File: config.mk
export PLATFORM = ihp-sg13g2
export DESIGN_NAME = uart_reg_slave
export DESIGN_NICKNAME = d
export VERILOG_FILES = /design/src/rtl/uart_reg_slave.sv
export SDC_FILE = /design/constraint.sdc
export NUM_CORES = 1
export LEC_CHECK = 0
export BUFFER_PORTS_ARGS = -buffer_cell sg13g2_buf_2
export CORE_MARGIN = 35
export CORE_UTILIZATION = 30
export DETAILED_ROUTE_END_ITERATION = 6
export GPL_ROUTABILITY_DRIVEN = 0
export PLACE_DENSITY = 0.55
export SETUP_SLACK_MARGIN = 0.15
export SYNTH_ARGS = -nofsm -noshare
export SYNTH_HDL_FRONTEND = slang
export SYNTH_SLANG_ARGS = --single-unit
File: constraint.sdc
create_clock -name clk -period 1.2 [get_ports clk]
set_input_delay 0.06 -clock clk [delete_from_list [all_inputs] [get_ports clk]]
set_output_delay 0.06 -clock clk [all_outputs]
set_load 0.03 [all_outputs]
File: src/rtl/uart_reg_slave.sv
// uart_reg_slave: command/response register slave with 8 RW control bytes
// (0x00-0x07 -> ctrl_out) and 8 RO status bytes (0x08-0x0F <- status_in).
// Each command passes IDLE -> (WAIT) -> ACCEPT, and reads add a RESP cycle.
// ACCEPT_WAIT inserts 0-15 wait cycles before the accept pulse.
// Optional feature macro: UART_REG_ERRCNT_EN adds a saturating error
// counter at 0x10 that counts accesses to unmapped addresses.
module uart_reg_slave #(
  parameter int unsigned ACCEPT_WAIT = 0
) (
  input  logic        clk,
  input  logic        reset,
  input  logic [2:0]  uart_MCmd,
  input  logic [7:0]  uart_MAddr,
  input  logic [7:0]  uart_MData,
  output logic        uart_SCmdAccept,
  output logic [7:0]  uart_SData,
  output logic [1:0]  uart_SResp,
  output logic [63:0] ctrl_out,
  input  logic [63:0] status_in,
  output logic        wr_stb,
  output logic [2:0]  wr_addr
);

  typedef enum logic [1:0] {
    IDLE   = 2'd0,
    WAIT   = 2'd1,
    ACCEPT = 2'd2,
    RESP   = 2'd3
  } state_t;

  localparam logic [2:0] CMD_WR    = 3'b001;
  localparam logic [2:0] CMD_RD    = 3'b010;
  localparam logic [1:0] RESP_NONE = 2'b00;
  localparam logic [1:0] RESP_DVA  = 2'b01;
  localparam logic [1:0] RESP_ERR  = 2'b11;
  // Counter preload; a zero wait never enters WAIT, so the value is unused then.
  localparam logic [3:0] WAIT_LOAD = (ACCEPT_WAIT > 0) ? 4'(ACCEPT_WAIT - 1) : 4'd0;

  state_t      state_q, state_d;
  logic [3:0]  cnt_q, cnt_d;
  logic        accept_q, accept_d;
  logic        wr_stb_q, wr_stb_d;
  logic [2:0]  wr_addr_q, wr_addr_d;
  logic [63:0] ctrl_q, ctrl_d;
  logic [1:0]  resp_q, resp_d;
  logic [7:0]  sdata_q, sdata_d;
  // Read result captured at the accept edge, presented in the RESP cycle.
  logic        pend_rd_q, pend_rd_d;
  logic [1:0]  pend_resp_q, pend_resp_d;
  logic [7:0]  pend_data_q, pend_data_d;
`ifdef UART_REG_ERRCNT_EN
  logic [7:0]  errcnt_q, errcnt_d;
`endif

  logic        is_wr, is_rd, do_accept;
  logic        addr_rw, addr_ro, addr_unmapped;

  logic [7:0]  ctrl_byte   [8];
  logic [7:0]  status_byte [8];

  // Byte views of the control and status words for the read mux.
  for (genvar gi = 0; gi < 8; gi++) begin : g_bytes
    assign ctrl_byte[gi]   = ctrl_q[8*gi +: 8];
    assign status_byte[gi] = status_in[8*gi +: 8];
  end

  assign is_wr   = (uart_MCmd == CMD_WR);
  assign is_rd   = (uart_MCmd == CMD_RD);
  assign addr_rw = (uart_MAddr[7:3] == 5'd0);
  assign addr_ro = (uart_MAddr[7:3] == 5'd1);
`ifdef UART_REG_ERRCNT_EN
  assign addr_unmapped = (uart_MAddr[7:4] != 4'd0) && (uart_MAddr != 8'h10);
`else
  assign addr_unmapped = (uart_MAddr[7:4] != 4'd0);
`endif

  // Next-state logic plus the command side effects committed at the accept edge.
  always_comb begin
    state_d     = state_q;
    cnt_d       = cnt_q;
    accept_d    = 1'b0;
    wr_stb_d    = 1'b0;
    wr_addr_d   = wr_addr_q;
    ctrl_d      = ctrl_q;
    resp_d      = RESP_NONE;
    sdata_d     = 8'h00;
    pend_rd_d   = pend_rd_q;
    pend_resp_d = pend_resp_q;
    pend_data_d = pend_data_q;
    do_accept   = 1'b0;
`ifdef UART_REG_ERRCNT_EN
    errcnt_d    = errcnt_q;
`endif

    case (state_q)
      IDLE: begin
        if (is_wr || is_rd) begin
          if (ACCEPT_WAIT > 0) begin
            state_d = WAIT;
            cnt_d   = WAIT_LOAD;
          end else begin
            state_d   = ACCEPT;
            do_accept = 1'b1;
          end
        end
      end
      WAIT: begin
        if (cnt_q == 4'd0) begin
          state_d   = ACCEPT;
          do_accept = 1'b1;
        end else begin
          cnt_d = cnt_q - 4'd1;
        end
      end
      ACCEPT: begin
        cnt_d = 4'd0;
        if (pend_rd_q) begin
          state_d = RESP;
          resp_d  = pend_resp_q;
          sdata_d = pend_data_q;
        end else begin
          state_d = IDLE;
        end
      end
      RESP: begin
        state_d = IDLE;
      end
      default: begin
        state_d = IDLE;
        cnt_d   = 4'd0;
      end
    endcase

    if (do_accept) begin
      accept_d    = 1'b1;
      pend_rd_d   = is_rd;
      pend_resp_d = RESP_NONE;
      pend_data_d = 8'h00;
      if (is_wr && addr_rw) begin
        ctrl_d[{uart_MAddr[2:0], 3'b000} +: 8] = uart_MData;
        wr_stb_d  = 1'b1;
        wr_addr_d = uart_MAddr[2:0];
      end
      if (is_rd) begin
        if (addr_rw) begin
          pend_resp_d = RESP_DVA;
          pend_data_d = ctrl_byte[uart_MAddr[2:0]];
        end else if (addr_ro) begin
          pend_resp_d = RESP_DVA;
          pend_data_d = status_byte[uart_MAddr[2:0]];
        end else if (addr_unmapped) begin
          pend_resp_d = RESP_ERR;
        end
`ifdef UART_REG_ERRCNT_EN
        else begin
          pend_resp_d = RESP_DVA;
          pend_data_d = errcnt_q;
        end
`endif
      end
`ifdef UART_REG_ERRCNT_EN
      if (addr_unmapped && (is_wr || is_rd)) begin
        if (errcnt_q != 8'hFF) errcnt_d = errcnt_q + 8'd1;
      end else if (is_wr && (uart_MAddr == 8'h10)) begin
        errcnt_d = 8'h00;
      end
`endif
    end
  end

  // State and output registers; reset aborts any transaction in flight.
  always_ff @(posedge clk) begin
    if (reset) begin
      state_q     <= IDLE;
      cnt_q       <= 4'd0;
      accept_q    <= 1'b0;
      wr_stb_q    <= 1'b0;
      wr_addr_q   <= 3'd0;
      ctrl_q      <= 64'd0;
      resp_q      <= RESP_NONE;
      sdata_q     <= 8'h00;
      pend_rd_q   <= 1'b0;
      pend_resp_q <= RESP_NONE;
      pend_data_q <= 8'h00;
`ifdef UART_REG_ERRCNT_EN
      errcnt_q    <= 8'h00;
`endif
    end else begin
      state_q     <= state_d;
      cnt_q       <= cnt_d;
      accept_q    <= accept_d;
      wr_stb_q    <= wr_stb_d;
      wr_addr_q   <= wr_addr_d;
      ctrl_q      <= ctrl_d;
      resp_q      <= resp_d;
      sdata_q     <= sdata_d;
      pend_rd_q   <= pend_rd_d;
      pend_resp_q <= pend_resp_d;
      pend_data_q <= pend_data_d;
`ifdef UART_REG_ERRCNT_EN
      errcnt_q    <= errcnt_d;
`endif
    end
  end

  assign uart_SCmdAccept = accept_q;
  assign uart_SData      = sdata_q;
  assign uart_SResp      = resp_q;
  assign ctrl_out        = ctrl_q;
  assign wr_stb          = wr_stb_q;
  assign wr_addr         = wr_addr_q;

endmodule

File: ihp-sg13g2_excerpts/config.mk
# Excerpt of ihp-sg13g2/config.mk
# The design's config.mk overrides what is set with ?=.
export DONT_USE_CELLS += \
sg13g2_lgcp_1 \
sg13g2_sighold \
sg13g2_slgcp_1 \
sg13g2_dfrbp_2
export IO_PLACER_V ?= Metal2
export IO_PLACER_H ?= Metal3
export CORE_MARGIN ?= 17.5
export PLACE_DENSITY ?= 0.65
export MIN_ROUTING_LAYER    ?= Metal2
export MAX_ROUTING_LAYER    ?= Metal5
File: ihp-sg13g2_excerpts/tech.lef
# Excerpt of ihp-sg13g2/lef/sg13g2_tech.lef
LAYER Metal2
  TYPE ROUTING ;
  DIRECTION VERTICAL ;
  PITCH 0.48 ;
  WIDTH 0.20 ;
END Metal2
LAYER Metal3
  TYPE ROUTING ;
  DIRECTION HORIZONTAL ;
  PITCH 0.42 ;
  WIDTH 0.20 ;
END Metal3
LAYER Metal4
  TYPE ROUTING ;
  DIRECTION VERTICAL ;
  PITCH 0.48 ;
  WIDTH 0.20 ;
END Metal4
LAYER Metal5
  TYPE ROUTING ;
  DIRECTION HORIZONTAL ;
  PITCH 0.42 ;
  WIDTH 0.20 ;
END Metal5
# Excerpt of ihp-sg13g2/lef/sg13g2_stdcell.lef
SITE CoreSite
  CLASS CORE ;
  SIZE 0.48 BY 3.78 ;
END CoreSite
File: ihp-sg13g2_excerpts/setRC.tcl
# Excerpt of ihp-sg13g2/setRC.tcl
# Resistance in kohm and capacitance in pF, per um of wire. Final timing uses extracted values instead.
set_layer_rc -layer Metal2 -resistance 2.53519E-03 -capacitance 1.69121E-04
set_layer_rc -layer Metal3 -resistance 1.54329E-03 -capacitance 1.82832E-04
set_layer_rc -layer Metal4 -resistance 6.31424E-04 -capacitance 1.66454E-04
set_layer_rc -layer Metal5 -resistance 6.84051E-04 -capacitance 8.57431E-05
set_wire_rc -signal -resistance 2.07259E-03 -capacitance 1.73072E-04
set_wire_rc -clock -resistance 2.48603E-03 -capacitance 1.44812E-04
File: ihp-sg13g2_excerpts/cells.lib
/* Parts of the Liberty data used for synthesis and timing (excerpt, values as in the source).
   Cells: for some kinds of gate, the type with the most total area after synthesis of the first
   run. Some cells of the worst setup path after synthesis of the first run are included. Delay
   tables are given for some arcs of that path, cut to the rows and columns near its slews and
   loads. Of an arc's conditions, only those that set its delay on the path are kept. Everything
   else is left out. */
/* ihp-sg13g2/lib/sg13g2_stdcell_typ_1p20V_25C.lib */
library (sg13g2_stdcell_typ_1p20V_25C) {
  delay_model : table_lookup;
  capacitive_load_unit (1,pf);
  leakage_power_unit : "1pW";
  time_unit : "1ns";
  voltage_unit : "1V";
  nom_temperature : 25;
  nom_voltage : 1.2;
  operating_conditions (sg13g2_stdcell_typ_1p20V_25C) {
    process : 1;
    temperature : 25;
    voltage : 1.2;
  }
  lu_table_template (TIMING_DELAY_7x7ds1) {
    variable_1 : input_net_transition;
    variable_2 : total_output_net_capacitance;
  }
  cell (sg13g2_a21oi_1) {
    area : 9.072;
    cell_leakage_power : 114.477;
    pin (Y) {
      direction : "output";
      function : "!((A1*A2)+B1)";
    }
    pin (A1) {
      direction : "input";
      capacitance : 0.00301392;
    }
    pin (A2) {
      direction : "input";
      capacitance : 0.00304949;
    }
    pin (B1) {
      direction : "input";
      capacitance : 0.00287829;
    }
  }
  cell (sg13g2_a22oi_1) {
    area : 10.8486;
    pin (Y) {
      direction : "output";
      function : "!((A1*A2)+(B1*B2))";
      timing () {
        related_pin : "B1";
        timing_sense : negative_unate;
        timing_type : combinational;
        when : "(A1 * !A2)";
        cell_fall (TIMING_DELAY_7x7ds1) {
          index_1 ("0.0966, 0.174");
          index_2 ("0.001, 0.0234");
          values ( \
            "0.0650739, 0.169775", \
            "0.0807496, 0.201356" \
          );
        }
      }
    }
    pin (A1) {
      direction : "input";
      capacitance : 0.00310361;
    }
    pin (A2) {
      direction : "input";
      capacitance : 0.00309569;
    }
    pin (B1) {
      direction : "input";
      capacitance : 0.00303787;
    }
    pin (B2) {
      direction : "input";
      capacitance : 0.00301539;
    }
  }
  cell (sg13g2_buf_2) {
    area : 9.072;
    pin (X) {
      direction : "output";
      function : "A";
      timing () {
        related_pin : "A";
        timing_sense : positive_unate;
        timing_type : combinational;
        cell_fall (TIMING_DELAY_7x7ds1) {
          index_1 ("0.0186, 0.0966, 0.174");
          index_2 ("0.001, 0.0468");
          values ( \
            "0.0610477, 0.122568", \
            "0.0973287, 0.160149", \
            "0.121182, 0.185907" \
          );
        }
      }
    }
    pin (A) {
      direction : "input";
      capacitance : 0.00261926;
    }
  }
  cell (sg13g2_dfrbpq_1) {
    area : 48.9888;
    cell_leakage_power : 510.516;
    pin (Q) {
      direction : "output";
      function : "IQ";
      timing () {
        related_pin : "CLK";
        timing_sense : non_unate;
        timing_type : rising_edge;
        cell_rise (TIMING_DELAY_7x7ds1) {
          index_1 ("0.0186, 0.0966");
          index_2 ("0.001, 0.0234");
          values ( \
            "0.156312, 0.221556", \
            "0.193883, 0.259702" \
          );
        }
      }
    }
    pin (CLK) {
      direction : "input";
      capacitance : 0.00276968;
    }
    pin (D) {
      direction : "input";
      capacitance : 0.00141962;
    }
    pin (RESET_B) {
      direction : "input";
      capacitance : 0.00508666;
    }
    ff (IQ,IQN) {
      clear : "RESET_B'";
      clocked_on : "CLK";
      next_state : "D";
    }
  }
  cell (sg13g2_nand2_1) {
    area : 7.2576;
    cell_leakage_power : 81.2456;
    pin (Y) {
      direction : "output";
      function : "!(A*B)";
      timing () {
        related_pin : "B";
        timing_sense : negative_unate;
        timing_type : combinational;
        cell_fall (TIMING_DELAY_7x7ds1) {
          index_1 ("0.174, 0.3294");
          index_2 ("0.001, 0.0234");
          values ( \
            "0.0739712, 0.196359", \
            "0.0923331, 0.247586" \
          );
        }
      }
    }
    pin (A) {
      direction : "input";
      capacitance : 0.00288593;
    }
    pin (B) {
      direction : "input";
      capacitance : 0.00297812;
    }
  }
  cell (sg13g2_nor2b_1) {
    area : 9.072;
    pin (Y) {
      direction : "output";
      function : "!(A+!B_N)";
      timing () {
        related_pin : "B_N";
        timing_sense : positive_unate;
        timing_type : combinational;
        cell_rise (TIMING_DELAY_7x7ds1) {
          index_1 ("0.0186, 0.0966");
          index_2 ("0.001, 0.0234");
          values ( \
            "0.0718906, 0.203199", \
            "0.105429, 0.236985" \
          );
        }
      }
    }
    pin (A) {
      direction : "input";
      capacitance : 0.00292348;
    }
    pin (B_N) {
      direction : "input";
      capacitance : 0.00226593;
    }
  }
  cell (sg13g2_nor4_2) {
    area : 21.7728;
    pin (Y) {
      direction : "output";
      function : "!(A+B+C+D)";
      timing () {
        related_pin : "A";
        timing_sense : negative_unate;
        timing_type : combinational;
        cell_rise (TIMING_DELAY_7x7ds1) {
          index_1 ("0.0186, 0.0966");
          index_2 ("0.001, 0.0468, 0.078");
          values ( \
            "0.111204, 0.386114, 0.570494", \
            "0.13666, 0.41212, 0.597162" \
          );
        }
      }
    }
    pin (A) {
      direction : "input";
      capacitance : 0.00575888;
    }
    pin (B) {
      direction : "input";
      capacitance : 0.00571716;
    }
    pin (C) {
      direction : "input";
      capacitance : 0.00567206;
    }
    pin (D) {
      direction : "input";
      capacitance : 0.00553397;
    }
  }
}
Word-level counts from Yosys, hierarchy flattened
Index checks and enable logic that the tools add are counted.
{"block": "word_totals", "output_inout_bits": 79, "in_bits": 85, "reg_bits": 96, "word_cells": 66}
{"block": "op_classes", "bitwise_logic": 4, "add_sub_neg": 2, "order_cmp": 1, "n_reduce_logical": 12, "mux": 25, "eq_ne": 9, "shifts": 2}
{"operator": "64-bit bitwise mux", "count": 1}
{"operator": "8-bit by 8-bit variable shift with 64-bit output (first input constant)", "count": 1}
{"operator": "8-bit by 8-bit indexed part select with 64-bit output", "count": 1}
{"operator": "8-bit 2-to-1 mux", "count": 7}
{"operator": "8-bit binary-select mux with 3-bit select", "count": 2}
{"operator": "2-bit 2-to-1 mux", "count": 7}
{"operator": "6-bit negator with 8-bit output", "count": 1}
{"operator": "2-bit one-hot mux with 4 select lines", "count": 1}
{"operator": "4-bit one-hot mux with 2 select lines", "count": 1}
{"operator": "2-bit inequality test (second input constant)", "count": 3}
{"operator": "2-bit AND reduction", "count": 3}
{"operator": "5-bit by 1-bit equality test with 1-bit output (second input constant)", "count": 1}
{"operator": "5-bit zero test", "count": 1}
{"operator": "2-bit equality test (second input constant)", "count": 2}
{"operator": "4-bit greater-or-equal comparator (second input constant)", "count": 1}
{"operator": "4-bit zero test", "count": 1}
{"operator": "1-bit 2-to-1 mux", "count": 4}
{"operator": "4-bit 2-to-1 mux", "count": 1}
{"operator": "3-bit NOT with 4-bit output", "count": 1}
{"operator": "4-bit nonzero test", "count": 1}
{"operator": "4-bit by 1-bit subtractor with 4-bit output (second input constant)", "count": 1}
{"operator": "3-bit by 1-bit equality test with 1-bit output (second input constant)", "count": 1}
{"operator": "3-bit by 2-bit equality test with 1-bit output (second input constant)", "count": 1}
{"operator": "1-bit NOT", "count": 3}
{"operator": "other kinds (8)", "count": 8}

Depth between registers and ports, before layout
Gate-level depths: netlist of the first run.
{"block": "depth", "word_depth": 7, "depth_mapped": 9, "mapped_depth_nobuf": 5}

Least setup slack after synthesis of the first run
OpenSTA, ideal clock, no wires.
{"block": "synth_path", "kind": "register to register", "startpoint": "register state_q[0]", "endpoint": "register ctrl_q[48], in the netlist ctrl_out[48]", "arrival_time_ps": 1072, "synth_period_minus_slack_ps": 1198, "setup_slack_ps": 2, "stages_incl_launch_ff": 8, "required_ps": 1074, "setup_ps": 126, "path_buffers": 2, "cell_sequence": "dfrbpq_1 -> nor2b_1 -> a22oi_1 -> buf_2 -> buf_4 -> nor4_2 -> nand2_1 -> a21oi_1"}
{"block": "synth_between", "elab_chain_cells": 3, "elab_cells_between_ends": 4, "cone_classes": "eq/ne (1); mux (1); reduce/logical (2)"}
{"element": "from (decl)", "line_no": "39", "source": "state_t state_q, state_d;"}
{"element": "from (signal assigned)", "line_no": "189", "source": "state_q <= state_d;"}
{"element": "2-bit by 1-bit equality test with 1-bit output or 2-bit zero test (tied branches)", "line_no": "95", "source": "case (state_q)"}
{"element": "1-bit one-hot mux with 2 select lines *", "line_no": "95"}
{"element": "2-bit AND reduction (no source line) *"}
{"element": "to (signal assigned)", "line_no": "194", "source": "ctrl_q <= ctrl_d;"}
{"element": "to (decl)", "line_no": "44", "source": "logic [63:0] ctrl_q, ctrl_d;"}
Every way passes the cells marked *; elsewhere a longest branch is shown, timed or not.
A chain may end at the register's enable or synchronous reset.

Worst setup path after layout of the first run
{"block": "layout_path", "startpoint": "register cnt_q[3]", "endpoint": "register pend_data_q[5]"}
{"block": "layout_between", "elab_chain_cells": 3}
{"element": "from (decl)", "line_no": "40", "source": "logic [3:0] cnt_q, cnt_d;"}
{"element": "from (signal assigned)", "line_no": "190", "source": "cnt_q <= cnt_d;"}
{"element": "4-bit zero test", "line_no": "108", "source": "if (cnt_q == 4'd0) begin"}
{"element": "1-bit 2-to-1 mux", "line_no": "108"}
{"element": "1-bit one-hot mux with 2 select lines", "line_no": "95"}
{"element": "to (signal assigned)", "line_no": "199", "source": "pend_data_q <= pend_data_d;"}
{"element": "to (decl)", "line_no": "50", "source": "logic [7:0] pend_data_q, pend_data_d;"}
No other way between the ends.

Cells and area after synthesis of the first run, for the excerpt's cell types
{"lib_cell": "dfrbpq_1", "count": 95, "total_area_um2": 4653.9}
{"lib_cell": "nand2_1", "count": 139, "total_area_um2": 1008.8}
{"lib_cell": "a21oi_1", "count": 74, "total_area_um2": 671.3}
{"lib_cell": "a22oi_1", "count": 23, "total_area_um2": 249.5}
{"lib_cell": "nor4_2", "count": 8, "total_area_um2": 174.2}
{"lib_cell": "nor2b_1", "count": 7, "total_area_um2": 63.5}
{"lib_cell": "buf_2", "count": 5, "total_area_um2": 45.4}
{"lib_cell": "types not in the excerpt (23)", "count": 273, "total_area_um2": 2678.1}
{"lib_cell": "total", "count": 624, "total_area_um2": 9544.7}

Cell delays on the worst setup path before layout of the first run
OpenSTA, ideal clock, no wires.
{"block": "synth_path_start", "kind": "register to register", "launch_clock_arrival_ns": 0.0000}
{"lib_cell": "dfrbpq_1", "pins": "CLK -> Q", "edge_in_out": "rise -> rise", "input_transition_ns": 0.0000, "fanout": 6, "load_cap_pF": 0.0173, "arc_delay_ns": 0.1948}
{"lib_cell": "nor2b_1", "pins": "B_N -> Y", "edge_in_out": "rise -> rise", "input_transition_ns": 0.0798, "fanout": 4, "load_cap_pF": 0.0123, "arc_delay_ns": 0.1646}
{"lib_cell": "a22oi_1", "pins": "B1 -> Y", "edge_in_out": "rise -> fall", "input_transition_ns": 0.1192, "fanout": 1, "load_cap_pF": 0.0026, "arc_delay_ns": 0.0773}
{"lib_cell": "buf_2", "pins": "A -> X", "edge_in_out": "fall -> fall", "input_transition_ns": 0.0689, "fanout": 4, "load_cap_pF": 0.0122, "arc_delay_ns": 0.0997}
{"lib_cell": "buf_4", "pins": "A -> X", "edge_in_out": "fall -> fall", "input_transition_ns": 0.0335, "fanout": 10, "load_cap_pF": 0.0449, "arc_delay_ns": 0.1001}
{"lib_cell": "nor4_2", "pins": "A -> Y", "edge_in_out": "fall -> rise", "input_transition_ns": 0.0486, "fanout": 8, "load_cap_pF": 0.0248, "arc_delay_ns": 0.2638}
{"lib_cell": "nand2_1", "pins": "B -> Y", "edge_in_out": "rise -> fall", "input_transition_ns": 0.2738, "fanout": 1, "load_cap_pF": 0.0030, "arc_delay_ns": 0.0986}
{"lib_cell": "a21oi_1", "pins": "A2 -> Y", "edge_in_out": "fall -> rise", "input_transition_ns": 0.0608, "fanout": 1, "load_cap_pF": 0.0014, "arc_delay_ns": 0.0726}
{"block": "synth_capture", "arrival_time_ns": 1.0717, "required_ns": 1.0738, "setup_slack_ns": 0.0022}

==> impl_metrics.json, run 1 <==
{
  "antenna_cells": 0,
  "synth-simple-area-share": 0.2557,
  "finalSetupViolCount": 73,
  "grt_pass1_wl_mm": 44.49,
  "vias": 5398,
  "cp-start-kind": "flop",
  "finalMaxSlewViolations": 0,
  "slowest_delay_ps": 190,
  "drive_gt1_frac": 0.3882,
  "synth_area_leaders": "dfrbpq_1 (49%), nand2_1 (11%), a21oi_1 (7.0%)",
  "power_leakage_nw": 1131,
  "grt_max_degree": 17,
  "io_buffers": 163,
  "area_delta_synth_final_pct": 48.20,
  "power_density_mw_per_mm2": 568.7,
  "nets": 1056,
  "synthFlopType": "dfrbpq_1",
  "synthMuxAreaShare": 0.01388,
  "path_buf_inv": 4,
  "drt-wirelength-per-cell_um": 32.25,
  "fp-row-count": 46,
  "drtIter0Drc": 269,
  "first_global_vias": 5538,
  "max_freq_ghz": 0.7671,
  "num-fill-cells": 1920,
  "drc": 0,
  "cp-end-kind": "flop",
  "required_ps": 1380,
  "die_w_um": 248.4,
  "synth_comb_area_leader": "simple AND/OR/NAND/NOR gates",
  "fin_cells": 984,
  "design.portCount": 164,
  "dr.pass1.iters": 4,
  "status": "complete, but fails checks",
  "antenna_found_initial": 0,
  "grt_remaining_overflow": 0,
  "rsz0062_at_grt": "yes",
  "yosysWarnings": 1,
  "cts-root-buf": "buf_8",
  "synth_area_leader_cell": "dfrbpq_1",
  "start_util": 0.3083,
  "path_cells": "nor4_2, a22oi_1, buf_4, buf_1, buf_8, nand2b_1, nand2b_1, buf_8, o21ai_1",
  "slowest_stage": "nor4_2",
  "yosys.area.top_type_share": 0.4876,
  "path_clk_slew_ps": 30,
  "cts_tree": "done",
  "dieArea_mm2": 0.06169,
  "drt-metal2-wl_mm": 17.02,
  "htreeDepth": 4,
  "fin_crit_sh": 1.086,
  "synth_cell_types": 30,
  "core-area_mm2": 0.03096,
  "wl_metal3_mm": 13.79,
  "dr_wl_metal4_um": 891,
  "finalHoldViolCount": 0,
  "synth_xor_xnor_area_share": 0.003042,
  "worst_slew_pin_slew_ps": 254.2,
  "p_total_w": 0.008045,
  "dp.cells": 941,
  "cts_max_path_buffers": 2,
  "netlist_instances": 624,
  "ir_drop_mv": 13.35,
  "clock_skew_ps": 11.45,
  "yosysMostFrequentCell": "nand2_1",
  "cts.sinks": 95,
  "min_path_type": "primary input to flop",
  "final_util": 0.4569,
  "dp_slack_ps": -101.5,
  "cpLargestDelayFamily": "simple AND/OR/NAND/NOR gates",
  "totalWireLength_mm": 31.73,
  "avgSynthCellArea_um2": 15.30,
  "setup_ws_ps": -103.6,
  "synth-compound-area-share": 0.1830,
  "vias_per_cell": 5.486,
  "synth.yosys.seq_area_share": 0.4876,
  "grt_use_total": 0.06710,
  "die_h_um": 248.4,
  "cts_buffers": 17,
  "maxCapViolCount": 0,
  "period_needed_ps": 1304,
  "nWellTaps": 0,
  "crit_path_max_fanout": 8,
  "slew_headroom": 0.8986,
  "violations": "fanout limit, setup timing",
  "ys_seq_elements": 95,
  "synth_commonest_cells": "nand2_1 (139), dfrbpq_1 (95), a21oi_1 (74)",
  "cp.arrival_ps": 1480,
  "syn_area_mm2": 0.009546,
  "dpl.hpwl_mm": 25.97,
  "postRouteAntennaNets": 0,
  "clock_latency_ps": 310,
  "drv_fanout": 1,
  "critical_path_class": "flop to flop"
}
[layout by cell type (no fill, tap or decap), types with 3 or more instances in the layout]
cell	synthesis	final
buf_4	3	10
nor4_2	8	10
nor2_1	12	11
nand2b_1	70	69
o21ai_1	67	67
dfrbpq_1	95	92
tiehi	1	95
dfrbpq_2	0	3
buf_16	1	16
buf_8	1	28
buf_2	5	184
nor4_1	5	3
and2_1	13	13
nor2b_1	7	5
inv_1	4	5
buf_1	49	84
nand3_1	8	8
a221oi_1	15	15
mux4_1	3	3
or4_1	5	5
nand2_1	139	58
a22oi_1	23	23
a21oi_1	74	30
a21oi_2	0	44
nand3b_1	6	6
nand2_2	0	81
[timing repair]
action / CTS / global route
setup buffers: 0 / 9
resized for setup: 67 / 83
hold endpoints to repair: 2 / 0
setup endpoints to repair: 86 / 89
pin swaps: 36 / 37
hold buffers: 2 / 0
[kinds of logic (layout without fill, tap and decap cells)]
logic type | after synthesis | after routing
AO/OA/AOI/OAI | 179 | 179
other | 1 | 95
buffers and inverters | 63 | 329
AND/OR/NAND/NOR | 280 | 280
multiplexers | 4 | 4
flip-flops | 95 | 95
XOR/XNOR | 2 | 2
[worst paths after layout]
kind                  start              to  slack, ps  cells past startpoint
max                cnt_q[3]  pend_data_q[5]       -100                      9
min           uart_MData[5]    ctrl_out[61]         30                      3
max reg2reg        cnt_q[3]  pend_data_q[5]       -100                      9
min reg2reg  pend_data_q[1]   uart_SData[1]        270                      1
[sequential cells by signal, indices dropped and copies added (netlist names)]
| signal | cells |
|---|---|
| wr_addr | 3 |
| uart_SResp | 2 |
| uart_SData | 8 |
| wr_stb | 1 |
| ctrl_out | 64 |
| pend_data_q | 8 |
| pend_resp_q | 2 |
| state_q | 2 |
| uart_SCmdAccept | 1 |
| cnt_q | 4 |
[worst min-delay path, stage by stage]
cell,delay (ps)
buf_2,140
nand2_2,60
a21oi_1,50
[cell type report]
type	instances	area [um2]	share of cell area
clock buffer	31	851.0	0.06015
tie	95	689.5	0.04874
timing repair buffer	293	2992	0.2115
multi-input combinational	465	4928	0.3483
sequential	95	4659	0.3294
inverter	4	21.77	0.001539
clock inverter	1	5.443	0.0003848
[metrics by stage]
stage / instance area [um2] / setup TNS [ps] / hold slack (ps)
after floorplan: 10280 / 0 / 254.5
after global placement: 12480 / -1395 / 267.5
after detailed placement: 12480 / -4492 / 267.3
after CTS: 13660 / -5657 / 0.2340
after global routing: 14150 / -9461 / 6.761
final: 14150 / -2831 / 32.70
[per-layer routing]
layer,vias to the layer above,track usage,share of wire
Metal1,2833,-,-
Metal2,2447,0.1670,0.54
Metal3,112,0.1068,0.43
Metal4,6,0.0006230,0.028
Metal5,-,0,0.00091
[report_power, final]
part	internal (W)	switching (W)
sequential	0.00429	0.00000257
clock	0.00213	0.00103
combinational	0.000251	0.000337
No activity file was read; power rests on OpenSTA's default activity.
==> run 2, diff against run 1 <==
--- a/config.mk
+++ b/config.mk
@@ -5,12 +5,13 @@
 export SDC_FILE = /design/constraint.sdc
 export NUM_CORES = 1
 export LEC_CHECK = 0
-export BUFFER_PORTS_ARGS = -buffer_cell sg13g2_buf_2
+export ABC_CLOCK_PERIOD_IN_PS = 1200
 export CORE_MARGIN = 35
 export CORE_UTILIZATION = 30
 export DETAILED_ROUTE_END_ITERATION = 6
+export DONT_BUFFER_PORTS = 1
 export GPL_ROUTABILITY_DRIVEN = 0
-export PLACE_DENSITY = 0.55
+export PLACE_DENSITY = 0.49
 export SETUP_SLACK_MARGIN = 0.15
 export SYNTH_ARGS = -nofsm -noshare
 export SYNTH_HDL_FRONTEND = slang
==> run 2 against run 1 <==
Cell count fell by 17%. Sequential share of layout area rose by 5.2 points. Critical path depth fell by 1. First-iteration DRC count fell by 12%. Fmax rose by 5.7%. Sequential power barely moved. Combinational power fell by 47%. Clock-buffer cell count did not move. Largest power group unchanged. The run ends with hold timing, fanout limit, setup timing unresolved. Power fell by 3.5%. Largest cell class unchanged. Critical endpoint is now ctrl_out[17]. Design area fell by 14%. Clock power barely moved. Setup slack improved by 70 ps.
==> impl_metrics.json, run 2 (synthesis results as in run 1) <==
{
  "cts-root-buf": "buf_8",
  "dp.cells": 772,
  "critical_path_class": "flop to flop",
  "period_needed_ps": 1233,
  "vias": 4751,
  "io_buffers": 0,
  "grt_use_total": 0.06399,
  "slowest_delay_ps": 190,
  "core-area_mm2": 0.03096,
  "power_leakage_nw": 1225,
  "cp.depth": 8,
  "cp-start-kind": "flop",
  "layout_commonest_cell": "buf_1",
  "power_density_mw_per_mm2": 635.1,
  "postRouteAntennaNets": 0,
  "dr.pass1.iters": 5,
  "fp-row-count": 46,
  "regArea_mm2": 0.004659,
  "finalHoldViolCount": 81,
  "clock_latency_ps": 300,
  "area_delta_synth_final_pct": 28.04,
  "dr_wl_metal4_um": 589,
  "slew_headroom": 0.8456,
  "path_buf_inv": 3,
  "vias_per_cell": 5.822,
  "start_util": 0.3083,
  "clock_skew_ps": 3.728,
  "first_global_vias": 4875,
  "slowest_stage": "dfrbpq_2",
  "required_ps": 1370,
  "cts_buffers": 17,
  "crit_path_max_fanout": 8,
  "worst_slew_pin_slew_ps": 387.1,
  "path_clk_slew_ps": 30,
  "drtIter0Drc": 237,
  "cpLargestDelayFamily": "simple AND/OR/NAND/NOR gates",
  "drc": 0,
  "die_w_um": 248.4,
  "htreeDepth": 4,
  "violations": "hold timing, fanout limit, setup timing",
  "fin_cells": 816,
  "drv_fanout": 1,
  "cts_max_path_buffers": 2,
  "multi_input_area_mm2": 0.004708,
  "layout_common_cells": "buf_1 (102), tiehi (95), dfrbpq_1 (92), nand2_2 (73), nand2b_1 (69)",
  "drt-wirelength-per-cell_um": 37.07,
  "largest_reg_flops": 64,
  "grt_pass1_wl_mm": 41.97,
  "design.portCount": 164,
  "status": "complete, but fails checks",
  "drt-metal2-wl_mm": 15.38,
  "finalSetupViolCount": 39,
  "nets": 888,
  "fin_crit_sh": 1.028,
  "wl_metal3_mm": 14.28,
  "holdWs_ps": -172.9,
  "rsz0062_at_grt": "yes",
  "max_freq_ghz": 0.8108,
  "maxCapViolCount": 0,
  "tns_ps": -490.2,
  "dpl.hpwl_mm": 23.83,
  "cp.arrival_ps": 1410,
  "cts_tree": "done",
  "grt_max_degree": 124,
  "antenna_cells": 0,
  "min_path_type": "primary input to flop",
  "totalWireLength_mm": 30.25,
  "cp-end-kind": "flop",
  "die_h_um": 248.4,
  "r2r_cells": 8,
  "cts.sinks": 95,
  "num-fill-cells": 1988,
  "drive_gt1_frac": 0.1850,
  "min_path_cells": 1,
  "ir_drop_mv": 12.31,
  "setup_ws_ps": -33.34,
  "path_cells": "nor4_2, a22oi_1, buf_4, buf_4, nor4_2, buf_8, nand2_1, a21oi_1",
  "grt_remaining_overflow": 0,
  "finalMaxSlewViolations": 0,
  "antenna_found_initial": 1,
  "cts_hold_buffers": 5,
  "nWellTaps": 0,
  "dieArea_mm2": 0.06169,
  "dp_slack_ps": -63.00
}
==> run 2: cell types whose count changed in the layout (fill, tap and decap cells not counted), moves of 11 or more <==
cell | before | now
a21oi_1 | 30 | 63
buf_8 | 28 | 17
a21oi_2 | 44 | 11
buf_2 | 184 | 8
buf_1 | 84 | 102
==> run 2: timing repair <==
| action | 4_1_cts | 5_1_grt |
|---|---|---|
| gates resized for setup | 76 | 24 |
| pin swaps | 42 | 17 |
| endpoints found under the hold margin | 76 | 74 |
| endpoints found under the setup margin | 86 | 87 |
| cloned | 0 | 0 |
| setup buffers | 5 | 2 |
==> run 2: metal layers <==
metal | global-route usage | part of all wire | vias to the layer above
Metal2 | 0.1504 | 0.51 | 2165
Metal1 | - | - | 2497
Metal3 | 0.1094 | 0.47 | 89
Metal4 | 0 | 0.019 | 0
Metal5 | 0 | 0 | -
==> run 2: area by class of cell <==
type	instances	share of cell area
Tie cell	95	0.05641
Multi-Input combinational cell	465	0.3852
Timing Repair Buffer	125	0.1053
Clock buffer	31	0.06963
Inverter	4	0.001781
Clock inverter	1	0.0004454
Sequential cell	95	0.3812
==> run 2: path summary, 6_finish.rpt <==
| check | start | end | slack (ps) |
|---|---|---|---|
| max | cnt_q[2] | ctrl_out[17] | -30 |
| min | reset | cnt_q[2] | -170 |
| max reg2reg | cnt_q[2] | ctrl_out[17] | -30 |
| min reg2reg | pend_data_q[4] | uart_SData[4] | 270 |
==> run 2: stage by stage <==
| step | utilization | area (um2) | hold slack [ps] | total power [W] |
|---|---|---|---|---|
| 3_5_place_dp | 0.3482 | 10780 | 183.0 | 0.004614 |
| 3_3_place_gp | 0.3482 | 10780 | 176.1 | 0.004609 |
| 4_1_cts | 0.3903 | 12090 | -150.5 | 0.007799 |
| 5_1_grt | 0.3947 | 12220 | -154.2 | 0.007977 |
| 6_report | 0.3947 | 12220 | -172.9 | 0.007762 |
| 2_1_floorplan | - | 10280 | 254.5 | 0.004626 |
==> run 2: where the power goes <==
part	switching (W)	internal (W)	total [W]
sequential	0.00000497	0.00429	0.00430
clock	0.00102	0.00213	0.00315
combinational	0.000184	0.000129	0.000313
